**config.mk**
```make
export PLATFORM = asap7
export DESIGN_NAME = burst_readout
export DESIGN_NICKNAME = d
export VERILOG_FILES = /design/src/rtl/burst_readout.sv
export SDC_FILE = /design/constraint.sdc
export NUM_CORES = 1
export LEC_CHECK = 0
export CORE_MARGIN = 1
export CORE_UTILIZATION = 40
export CORNER = BC
export CTS_CLUSTER_DIAMETER = 50
export DETAILED_ROUTE_END_ITERATION = 16
export DONT_BUFFER_PORTS = 1
export PLACE_DENSITY = 0.62
export REMOVE_ABC_BUFFERS = 1
export SYNTH_ARGS = -nofsm -noshare
export SYNTH_HDL_FRONTEND = slang
export SYNTH_SLANG_ARGS = --single-unit
```
**constraint.sdc**
```tcl
# times in ps, capacitances in fF
create_clock -name clk -period 980 [get_ports clk]
set_input_delay 98 -clock clk [delete_from_list [all_inputs] [get_ports clk]]
set_output_delay 98 -clock clk [all_outputs]
set_load 2 [all_outputs]
```
**src/rtl/burst_readout.sv**
```systemverilog
// Streams every sample out of a burst-packed RAM, from word 0 up to the last word, one sample per beat.
// Latency: read_latency + 1 cycles from an address change to the first sample of that word.
// Backpressure: sample_valid/sample_last/sample_out hold until sample_ready; up to one sample per cycle within a word.
module burst_readout #(
    parameter int no_of_digits    = 8,
    parameter int radix_bits      = 3,
    parameter int burst_index     = 8,
    parameter int address_width   = 14,
    parameter int max_ram_address = 16384,
    parameter int read_latency    = 2
) (
    input  logic                                                    clk,
    input  logic                                                    reset,
    input  logic                                                    start,
    output logic [address_width-1:0]                                ram_addr,
    input  logic [(no_of_digits+1)*radix_bits*burst_index-1:0]      ram_q,
    output logic [(no_of_digits+1)*radix_bits-1:0]                  sample_out,
    output logic                                                    sample_valid,
    input  logic                                                    sample_ready,
    output logic                                                    sample_last,
    output logic                                                    busy,
    output logic                                                    done
);

    localparam int w  = (no_of_digits + 1) * radix_bits;
    localparam int kw = (burst_index > 1) ? $clog2(burst_index) : 1;

    localparam logic [kw-1:0]          k_last    = kw'(burst_index - 1);
    localparam logic [address_width:0] word_last = (address_width + 1)'(max_ram_address - 1);
    localparam logic [2:0]             lat_last  = 3'(read_latency - 1);

    typedef enum logic [2:0] {
        IDLE,
        FETCH,
        LOAD,
        EMIT,
        FINISH
    } state_t;

    state_t                           state;
    logic [burst_index-1:0][w-1:0]    buffer;
    logic [kw-1:0]                    k;
    // One bit wider than the address so a full 2^address_width sweep ends cleanly.
    logic [address_width:0]           word;
    logic [2:0]                       lat_cnt;
    logic                             word_end;
    logic [kw-1:0]                    k_next;

    assign word_end = (word == word_last);
    assign k_next   = k + kw'(1);

    always_ff @(posedge clk or posedge reset) begin
        if (reset) begin
            state        <= IDLE;
            buffer       <= '0;
            k            <= '0;
            word         <= '0;
            lat_cnt      <= '0;
            ram_addr     <= '0;
            sample_out   <= '0;
            sample_valid <= 1'b0;
            sample_last  <= 1'b0;
            busy         <= 1'b0;
            done         <= 1'b0;
        end else begin
            case (state)
                IDLE: begin
                    if (start) begin
                        state    <= FETCH;
                        ram_addr <= '0;
                        word     <= '0;
                        lat_cnt  <= '0;
                        busy     <= 1'b1;
                    end
                end
                FETCH: begin
                    if (lat_cnt == lat_last) begin
                        state   <= LOAD;
                        lat_cnt <= '0;
                    end else begin
                        lat_cnt <= lat_cnt + 3'd1;
                    end
                end
                LOAD: begin
                    buffer       <= ram_q;
                    k            <= '0;
                    sample_out   <= ram_q[w-1:0];
                    sample_valid <= 1'b1;
                    sample_last  <= (k_last == '0) && word_end;
                    state        <= EMIT;
                end
                EMIT: begin
                    if (sample_valid && sample_ready) begin
                        if (k != k_last) begin
                            k           <= k_next;
                            sample_out  <= buffer[k_next];
                            sample_last <= (k_next == k_last) && word_end;
                        end else begin
                            sample_valid <= 1'b0;
                            sample_last  <= 1'b0;
                            if (word_end) begin
                                state <= FINISH;
                                done  <= 1'b1;
                            end else begin
                                ram_addr <= ram_addr + address_width'(1);
                                word     <= word + (address_width + 1)'(1);
                                state    <= FETCH;
                            end
                        end
                    end
                end
                FINISH: begin
                    // start is deliberately not looked at here; a new readout needs IDLE first.
                    done  <= 1'b0;
                    busy  <= 1'b0;
                    state <= IDLE;
                end
                default: state <= IDLE;
            endcase
        end
    end

endmodule

```
==> results of run 1 <==
[cell type report]
| type | instances | area, sq um |
|---|---|---|
| clock buffer | 26 | 6.517 |
| inverter | 74 | 3.266 |
| fill | 2535 | 298.5 |
| tap | 170 | 4.957 |
| sequential | 285 | 108.0 |
| tie | 285 | 12.47 |
| timing repair buffer | 10 | 1.108 |
| clock inverter | 3 | 0.3208 |
| multi-input combinational | 920 | 94.06 |
[power by group through the flow]
stage	logic (mW)	registers [mW]	clock network (mW)
after global placement	1.04	0.924	0
after global routing	1.10	0.929	0.361
after CTS	1.05	0.917	0.350
after detailed placement	1.04	0.926	0
final	1.05	0.917	0.345
after floorplan	1.01	0.955	0
[kinds of logic (layout without fill, tap and decap cells)]
| logic type | after synthesis | in the layout | share of synthesized area |
|---|---|---|---|
| other | 1 | 285 | 0.0002046 |
| xor gates and xnor gates | 2 | 2 | 0.001568 |
| buffers and inverters | 188 | 113 | 0.05537 |
| and+or+nand+nor | 378 | 378 | 0.1581 |
| AOI/OAI and AO/OA | 540 | 540 | 0.2796 |
| DFF | 285 | 285 | 0.5053 |
[cells in the final DEF (no fill, tap or decap), types with 2 or more instances in the layout]
master / synthesis / layout
DFFASRHQNx1: 285 / 285
BUFx12: 0 / 4
OR2x2: 66 / 65
OAI22x1: 14 / 14
AO31x2: 4 / 4
NAND2x1: 233 / 232
OA211x2: 20 / 20
AO21x1: 90 / 90
AND5x1: 2 / 2
TIEHIx1: 1 / 285
AND4x1: 10 / 10
AND2x2: 7 / 7
AOI22x1: 27 / 27
NOR2x1: 9 / 9
OR3x1: 18 / 18
AO32x1: 29 / 29
OAI21x1: 12 / 12
BUFx16f: 0 / 14
OA21x2: 276 / 276
AOI21x1: 5 / 5
AO22x1: 54 / 54
NOR3x1: 2 / 2
BUFx2: 110 / 3
AO211x2: 5 / 5
INVx3: 0 / 2
BUFx8: 0 / 5
BUFx6f: 4 / 4
AND3x1: 17 / 17
OR4x1: 6 / 6
INVx1: 74 / 73
OR2x6: 1 / 2
BUFx3: 0 / 6
OA31x2: 4 / 4
OR5x1: 6 / 6
[registers in the layout (all words and copies together), names as in the netlist]
signal and flops:
state 3, done 1, word 15, sample_out 27, lat_cnt 3, sample_valid 1
k 3, buffer 216, busy 1, ram_addr 14, sample_last 1
[how the worst min path moves through the flow]
stage | startpoint | end | slack (ps)
2_1_floorplan | sample_valid | sample_valid | 37
3_3_place_gp | sample_valid | sample_valid | 38
3_5_place_dp | sample_valid | sample_valid | 38
4_1_cts | ram_q[203] | buffer[203] | 27
5_1_grt | ram_q[112] | buffer[112] | 26
6_report | ram_q[195] | buffer[195] | 31
[metal layers]
metal  vias to the layer above  GRT usage
M7                           -          0
M6                           0          0
M5                           0    0.03615
M4                         207    0.04366
M3                         904     0.1676
M2                        7963     0.2123
M1                        4934          -
[worst max-delay path, stage by stage (launching register included)]
cell	delay (ps)
DFFASRHQNx1	122
NOR3x1	123
AND3x1	40
OA211x2	47
OAI21x1	50
OA31x2	37
==> results.py, run 1 <==
metrics = {
    "sta": {
        "finalSetupViolCount": 0,
        "rsz0062_at_grt": "no",
        "worst_pin_slew_ps": 310.0,
        "hold_ws_ps": 31.36,
        "slew_viol_final": 0,
        "max_slew_margin": 0.03110,
        "finalCritPeriodShare": 0.4569,
        "setup_tns_ps": 0,
        "skew_ps": 7.843,
        "hold_viol": 0,
        "finalCriticalPeriod_ps": 447.7,
        "setup_slack_ps": 532.3,
        "timing.fmax_mhz": 2233,
    },
    "routing": {
        "m2_length_um": 1792,
        "drt_iter0_markers": 409,
        "vias": 14010,
        "first_pass_iters": 4,
        "wl_m4_um": 653,
        "wl_um": 4978,
        "postRouteAntennaNets": 0,
        "viasPerCell": 7.901,
        "highest_layer": "M5",
        "wire_per_inst_um": 2.808,
        "wl_m3_um": 2215,
        "route.detailed.drc": 0,
    },
    "yosys": {
        "synth.cell_area_sq_um": 213.8,
        "synth_common_cells": "DFFASRHQNx1, OA21x2, NAND2x1",
        "yosysSeqAreaShare": 0.5053,
        "synth_area_leaders": "DFFASRHQNx1, OA21x2, NAND2x1",
        "ys.flop_type": "DFFASRHQNx1",
        "yosys_warnings": 1,
        "synth_top_area_cell": "DFFASRHQNx1",
        "synthDistinctLibCells": 32,
        "synth_area_per_cell_sq_um": 0.1534,
        "yosysTopAreaCellShare": 0.5053,
        "synth.most_common_cell": "DFFASRHQNx1",
        "async_reset_ff_frac": 1.000,
        "netlist_instances": 1394,
        "ys_ff_latch": 285,
    },
    "clock_tree": {
        "clk_pin_slew_worst_paths_ps": 15,
        "ctsLongestPathBuffers": 3,
        "htree_levels": 1,
        "cts-root-buf": "BUFx8",
        "cts_tree": "done",
        "hold_buffers": 0,
        "cts_repair_resize_count": 0,
        "clock-sinks": 285,
        "insertion_delay_ps": 68,
        "numCtsBuffers": 17,
        "postCtsSetupBuffers": 0,
    },
    "critical_path": {
        "endpoint_kind": "flip-flop",
        "crit_start": "k[2]",
        "worst-path-max-fanout": 32,
        "r2r_cells": 5,
        "crit_arrival_ps": 500,
        "critPathRequiredTime_ps": 1032,
        "r2r_start": "k[2]",
        "r2r-end": "word[10]",
        "crit_type": "reg -> reg",
        "critPathLaunchType": "flip-flop",
        "r2r_slack_ps": 532,
        "crit_end": "word[10]",
    },
    "power_and_ir_drop": {
        "intPower_mw": 1.535,
        "power.switching_uw": 777.4,
        "seqPwrFrac": 0.397,
        "power.leakage_nw": 105.6,
        "power_frac_comb": 0.454,
        "p_sw_frac": 0.3362,
        "peakVddDrop_mv": 2.533,
        "clkPwrFrac": 0.149,
        "p_total_mw": 2.312,
        "power.density_nw_per_um2": 10020,
    },
    "placed_design": {
        "hpwl_um": 3130,
        "place_congestion": 0.5575,
        "placedCellCount": 1744,
        "postPlaceCellArea_sq_um": 223.9,
        "port_buffers": 0,
        "post-place-ws_ps": 546.5,
    },
    "flow_run": {
        "drv_cap": 0,
    },
    "global_routing": {
        "grt_start_max_net_pins": 135,
        "grt_overflow_total": 0,
        "grt_pass1_wl_um": 7372,
        "grt_pass1_vias": 12410,
        "track_usage": 0.09247,
    },
    "finish": {
        "final_cells": 1773,
        "drive_above_1_share": 0.2658,
        "fin_util": 0.4360,
        "area_growth_syn_to_layout_pct": 7.903,
        "design_area_sq_um": 230.7,
        "diodes": 0,
        "nets": 1813,
    },
    "floorplanning": {
        "core_sq_um": 529.2,
        "die_height_um": 25.12,
        "start_util": 0.4041,
        "dieArea_sq_um": 631.0,
        "rows": 85,
        "die_w_um": 25.12,
        "io_pins": 265,
    },
    "worst_hold_path": {
        "whs_path_depth": 1,
        "hold_class": "in -> reg",
    },
    "outcome": {
        "outcome": "finished, final reports clean",
    },
}
(Power assumes the default switching activity.)
==> run 2, diff against run 1 <==
PLACE_DENSITY = 0.64   (was 0.62)
clock period = 390 ps   (was 980 ps; I/O delays follow)
==> run 2 against run 1 <==
Effect of this change:
- the run now ends with hold timing unresolved
- routed wire length grew 14%
- design area is 22% higher
- worst setup slack got worse by 500 ps
- worst hold slack got worse by 33 ps
- fmax rose by 27%
- critical path depth stayed put
- register-to-register slack worse by 500 ps
- combinational power increased to 3.2 times the previous value
- first-iteration DRC count grew 12%
- critical path type unchanged
==> results.py, run 2 (synthesis results as in run 1) <==
metrics = {
    "critical_path": {
        "critPathRequiredTime_ps": 451,
        "worst-path-max-fanout": 77,
        "crit_arrival_ps": 415,
        "critPathLaunchType": "flip-flop",
        "endpoint_kind": "flip-flop",
        "crit_type": "reg -> reg",
    },
    "finish": {
        "mostFrequentLayoutCells": "BUFx2, DFFASRHQNx1, TIEHIx1",
        "design_area_sq_um": 281.7,
        "n_fill_cell": 2396,
        "final_common_cell": "BUFx2",
        "final_cells": 2447,
        "reg_top3": "buffer: 216 flops, sample_out: 27 flops, word: 15 flops",
        "diodes": 0,
        "area_growth_syn_to_layout_pct": 31.74,
        "largest_reg_flops": 216,
        "nets": 2486,
        "largest-register": "buffer",
        "drive_above_1_share": 0.4831,
    },
    "outcome": {
        "outcome": "complete, but fails checks",
        "violations": "hold timing",
    },
    "clock_tree": {
        "numCtsBuffers": 18,
        "cts_tree": "done",
        "clk_pin_slew_worst_paths_ps": 16,
        "ctsLongestPathBuffers": 3,
        "cts-root-buf": "BUFx8",
        "htree_levels": 1,
        "insertion_delay_ps": 70,
        "clock-sinks": 285,
        "postCtsSetupBuffers": 0,
    },
    "sta": {
        "timing.fmax_mhz": 2825,
        "finalSetupViolCount": 0,
        "rsz0062_at_grt": "no",
        "hold_ws_ps": -2.077,
        "skew_ps": 8.238,
        "finalCriticalPeriod_ps": 353.9,
        "slew_viol_final": 0,
        "max_slew_margin": 0.01126,
        "finalCritPeriodShare": 0.9075,
        "worst_pin_slew_ps": 316.4,
        "hold_viol": 2,
        "setup_tns_ps": 0,
    },
    "floorplanning": {
        "die_w_um": 25.12,
        "io_pins": 265,
        "start_util": 0.4041,
        "rows": 85,
        "die_height_um": 25.12,
        "core_sq_um": 529.2,
        "dieArea_sq_um": 631.0,
    },
    "routing": {
        "vias": 17500,
        "route.detailed.drc": 0,
        "wire_per_inst_um": 2.325,
        "first_pass_iters": 4,
        "wl_m4_um": 633,
        "drt_iter0_markers": 457,
        "wl_um": 5690,
        "m2_length_um": 1967,
        "postRouteAntennaNets": 0,
        "wl_m3_um": 2885,
        "viasPerCell": 7.152,
    },
    "power_and_ir_drop": {
        "power.density_nw_per_um2": 23340,
        "p_total_mw": 6.574,
        "power.leakage_nw": 138.8,
        "peakVddDrop_mv": 5.958,
    },
    "global_routing": {
        "grt_pass1_vias": 14610,
        "track_usage": 0.09877,
        "grt_pass1_wl_um": 8045,
        "grt_start_max_net_pins": 78,
        "grt_overflow_total": 0,
    },
    "placed_design": {
        "postPlaceCellArea_sq_um": 226.4,
        "hpwl_um": 3424,
        "port_buffers": 0,
        "placedCellCount": 1764,
        "place_congestion": 0.5600,
    },
    "worst_hold_path": {
        "hold_class": "in -> async",
    },
    "flow_run": {
        "drv_cap": 0,
    },
}
==> run 2: cell count changes in the layout (fill, tap and decap cells not counted), sizes merged <==
cell     previous run  this run
BUF                36       705
INV                77        80
CKINVDC             0         2
==> run 2: power breakdown <==
group	switching (mW)	leakage, nW	internal [mW]
clock network	0.434	7.22	0.489
logic	1.38	97.7	1.96
registers	0.404	33.9	1.91
total	2.21	139	4.36
==> run 2: final cells by class <==
type                    count  area (sq um)  share of cell area
well taps                 170         4.957             0.01760
repair buffers            682         51.15              0.1816
tie cells                 285         12.47             0.04425
flip-flops and latches    285         108.0              0.3835
multi-input cells         920         94.06              0.3339
clock inverters             8         1.239            0.004399
inverters                  74         3.266             0.01159
clock buffers              23         6.532             0.02319
==> run 2: worst max-delay path: stages (launching register included) <==
cell and delay, ps:
DFFASRHQNx1 55, BUFx6f 24, NAND2x2 130, OR2x2 35, AOI22x1 9, AO21x1 15
==> run 2: path summary, 6_finish.rpt <==
| kind | startpoint | to | slack [ps] | cells past startpoint |
|---|---|---|---|---|
| min in group clk | ram_q[26] | buffer[26] | 4 | 3 |
| hold / removal | reset | state[1] | -2 | 2 |
| setup reg to reg | k[1] | sample_out[15] | 36 | 5 |
| setup / recovery | k[1] | sample_out[15] | 36 | 5 |
| max in group asynchronous | reset | buffer[116] | 291 | 3 |
| hold reg to reg | sample_valid | sample_valid | 40 | 1 |
==> run 2: layer usage <==
metal	up-vias	GRT usage	part of all wire
M4	216	0.03299	0.11
M2	9743	0.2248	0.35
M5	0	0.03292	0.036
M3	1263	0.1954	0.51
M6	0	0	0
M7	-	0	0
M1	6280	-	-
==> run 2: through the flow <==
stage / utilization / worst slack, ps
floorplan: - / -346.9
finish: 0.5323 / 36.07
detailed placement: 0.4278 / 103.9
global placement: 0.4278 / 108.0
CTS: 0.4921 / 96.78
global route: 0.5323 / 47.58
==> run 2: repair_timing <==
item,in CTS,in global routing
resized for setup,0,0
hold buffers,360,292
endpoints found under the hold margin,296,279
==> run 3, diff against run 2 <==
CORE_UTILIZATION = 45   (was 40)
PLACE_DENSITY = 0.69   (was 0.64)
SLEW_MARGIN = 40   (was not set)
clock period = 300 ps   (was 390 ps; I/O delays follow)
==> run 3 against run 2 <==
Effect of this change:
- the run now ends clean
- non-clock buffer count is 109 higher
- sequential share of layout area decreased by 1.1 points
- total power grew 31%
- first-iteration DRC count down 0.44%
==> results.py, run 3 (synthesis results as in run 1) <==
metrics = {
    "floorplanning": {
        "die_height_um": 23.80,
        "io_pins": 265,
        "rows": 80,
        "core_sq_um": 470.1,
        "die_w_um": 23.80,
        "dieArea_sq_um": 566.3,
        "start_util": 0.4549,
    },
    "clock_tree": {
        "clk_pin_slew_worst_paths_ps": 15,
        "hold_buffers": 360,
        "cts_repair_resize_count": 0,
        "cts-root-buf": "BUFx8",
        "ctsLongestPathBuffers": 3,
        "insertion_delay_ps": 67,
        "htree_levels": 1,
        "postCtsSetupBuffers": 0,
        "numCtsBuffers": 17,
        "clock-sinks": 285,
        "cts_tree": "done",
    },
    "power_and_ir_drop": {
        "intPower_mw": 5.680,
        "p_sw_frac": 0.3394,
        "clkPwrFrac": 0.133,
        "power.density_nw_per_um2": 29660,
        "peakVddDrop_mv": 11.04,
        "power.switching_mw": 2.919,
        "seqPwrFrac": 0.352,
        "power.leakage_nw": 147.2,
        "power_frac_comb": 0.516,
    },
    "global_routing": {
        "grt_overflow_total": 0,
        "grt_start_max_net_pins": 78,
        "track_usage": 0.1117,
        "grt_pass1_vias": 14880,
        "grt_pass1_wl_um": 8129,
    },
    "finish": {
        "reg_top3": "buffer: 216 flops, sample_out: 27 flops, word: 15 flops",
        "final_common_cell": "BUFx2",
        "drive_above_1_share": 0.5059,
        "area_growth_syn_to_layout_pct": 35.60,
        "final_cells": 2544,
        "mostFrequentLayoutCells": "BUFx2, DFFASRHQNx1, TIEHIx1",
        "largest_reg_flops": 216,
        "design_area_sq_um": 290.0,
        "diodes": 0,
        "nets": 2594,
        "largest-register": "buffer",
    },
    "sta": {
        "finalSetupViolCount": 0,
        "skew_ps": 6.087,
        "setup_tns_ps": 0,
        "rsz0062_at_grt": "no",
        "finalCriticalPeriod_ps": 273.8,
        "hold_viol": 0,
        "timing.fmax_mhz": 3652,
        "slew_viol_final": 0,
        "hold_ws_ps": 1.123,
        "setup_slack_ps": 26.17,
        "finalCritPeriodShare": 0.9128,
        "worst_pin_slew_ps": 203.0,
        "max_slew_margin": 0.3655,
    },
    "routing": {
        "first_pass_iters": 4,
        "viasPerCell": 7.194,
        "postRouteAntennaNets": 0,
        "vias": 18300,
        "wl_um": 6112,
        "wire_per_inst_um": 2.403,
        "route.detailed.drc": 0,
        "drt_iter0_markers": 455,
    },
    "critical_path": {
        "critPathLaunchType": "flip-flop",
        "crit_arrival_ps": 325,
        "worst-path-max-fanout": 59,
        "cp_slowest_cell": "DFFASRHQNx1",
        "worstPathCellList": "OR2x6 -> BUFx24 -> NAND2x1 -> OA21x2 -> BUFx2",
        "endpoint_kind": "flip-flop",
        "critPathRequiredTime_ps": 351,
        "crit_type": "reg -> reg",
        "slowest_delay_ps": 65,
        "r2r_cells": 5,
    },
    "placed_design": {
        "hpwl_um": 3391,
        "post-place-ws_ps": 40.57,
        "placedCellCount": 1764,
        "postPlaceCellArea_sq_um": 228.3,
        "place_congestion": 0.5517,
        "port_buffers": 0,
    },
    "outcome": {
        "outcome": "finished, final reports clean",
    },
    "worst_hold_path": {
        "hold_class": "in -> reg",
        "whs_path_depth": 4,
    },
    "flow_run": {
        "drv_cap": 0,
    },
}
[run 3: cell types whose count changed in the layout (fill, tap and decap cells not counted), sizes merged]
cell and change:
INV -1, CKINVDC -2, BUF +110
[run 3: final cells by class]
class	instances	area [sq um]
Clock buffer	24	6.430
Clock inverter	5	0.4520
Fill cell	2005	180.1
Inverter	74	3.266
Multi-Input combinational cell	920	94.00
Sequential cell	285	108.0
Tap cell	160	4.666
Tie cell	285	12.47
Timing Repair Buffer	791	60.64
[run 3: metal layers]
metal | share of wire | routed length (um) | global-route usage
M7 | 0 | 0 | 0
M6 | 0 | 0 | 0
M2 | 0.30 | 1847 | 0.2531
M5 | 0.037 | 228 | 0.02965
M4 | 0.14 | 881 | 0.03685
M3 | 0.52 | 3154 | 0.2292
[run 3: final timing paths]
check | slack (ps) | startpoint | endpoint
max | 26 | state[1] | buffer[132]
min | 1 | ram_q[210] | buffer[210]
max reg2reg | 26 | state[1] | buffer[132]
min reg2reg | 41 | ram_addr[8] | ram_addr[8]
max in group asynchronous | 226 | reset | buffer[65]
min in group asynchronous | 6 | reset | buffer[104]
[run 3: per-stage QoR]
stage	power, mW	util
global placement	6.418	0.4857
finish	8.599	0.6168
detailed placement	6.450	0.4857
global route	8.841	0.6168
CTS	8.228	0.5562
floorplan	6.429	-
[run 3: worst max-delay path: cells and delay by family (launching register included)]
kind | cells | cell delay [ps]
AO/OA/AOI/OAI | 1 | 19
buffers and inverters | 2 | 49
flip-flops | 1 | 65
AND/OR/NAND/NOR | 2 | 76
[run 3: power groups by stage]
stage | logic (mW) | registers (mW) | clock network (mW)
5_1_grt | 4.61 | 3.06 | 1.18
3_5_place_dp | 3.43 | 3.02 | 0
4_1_cts | 4.09 | 3.00 | 1.14
2_1_floorplan | 3.31 | 3.12 | 0
3_3_place_gp | 3.40 | 3.02 | 0
6_report | 4.43 | 3.02 | 1.14
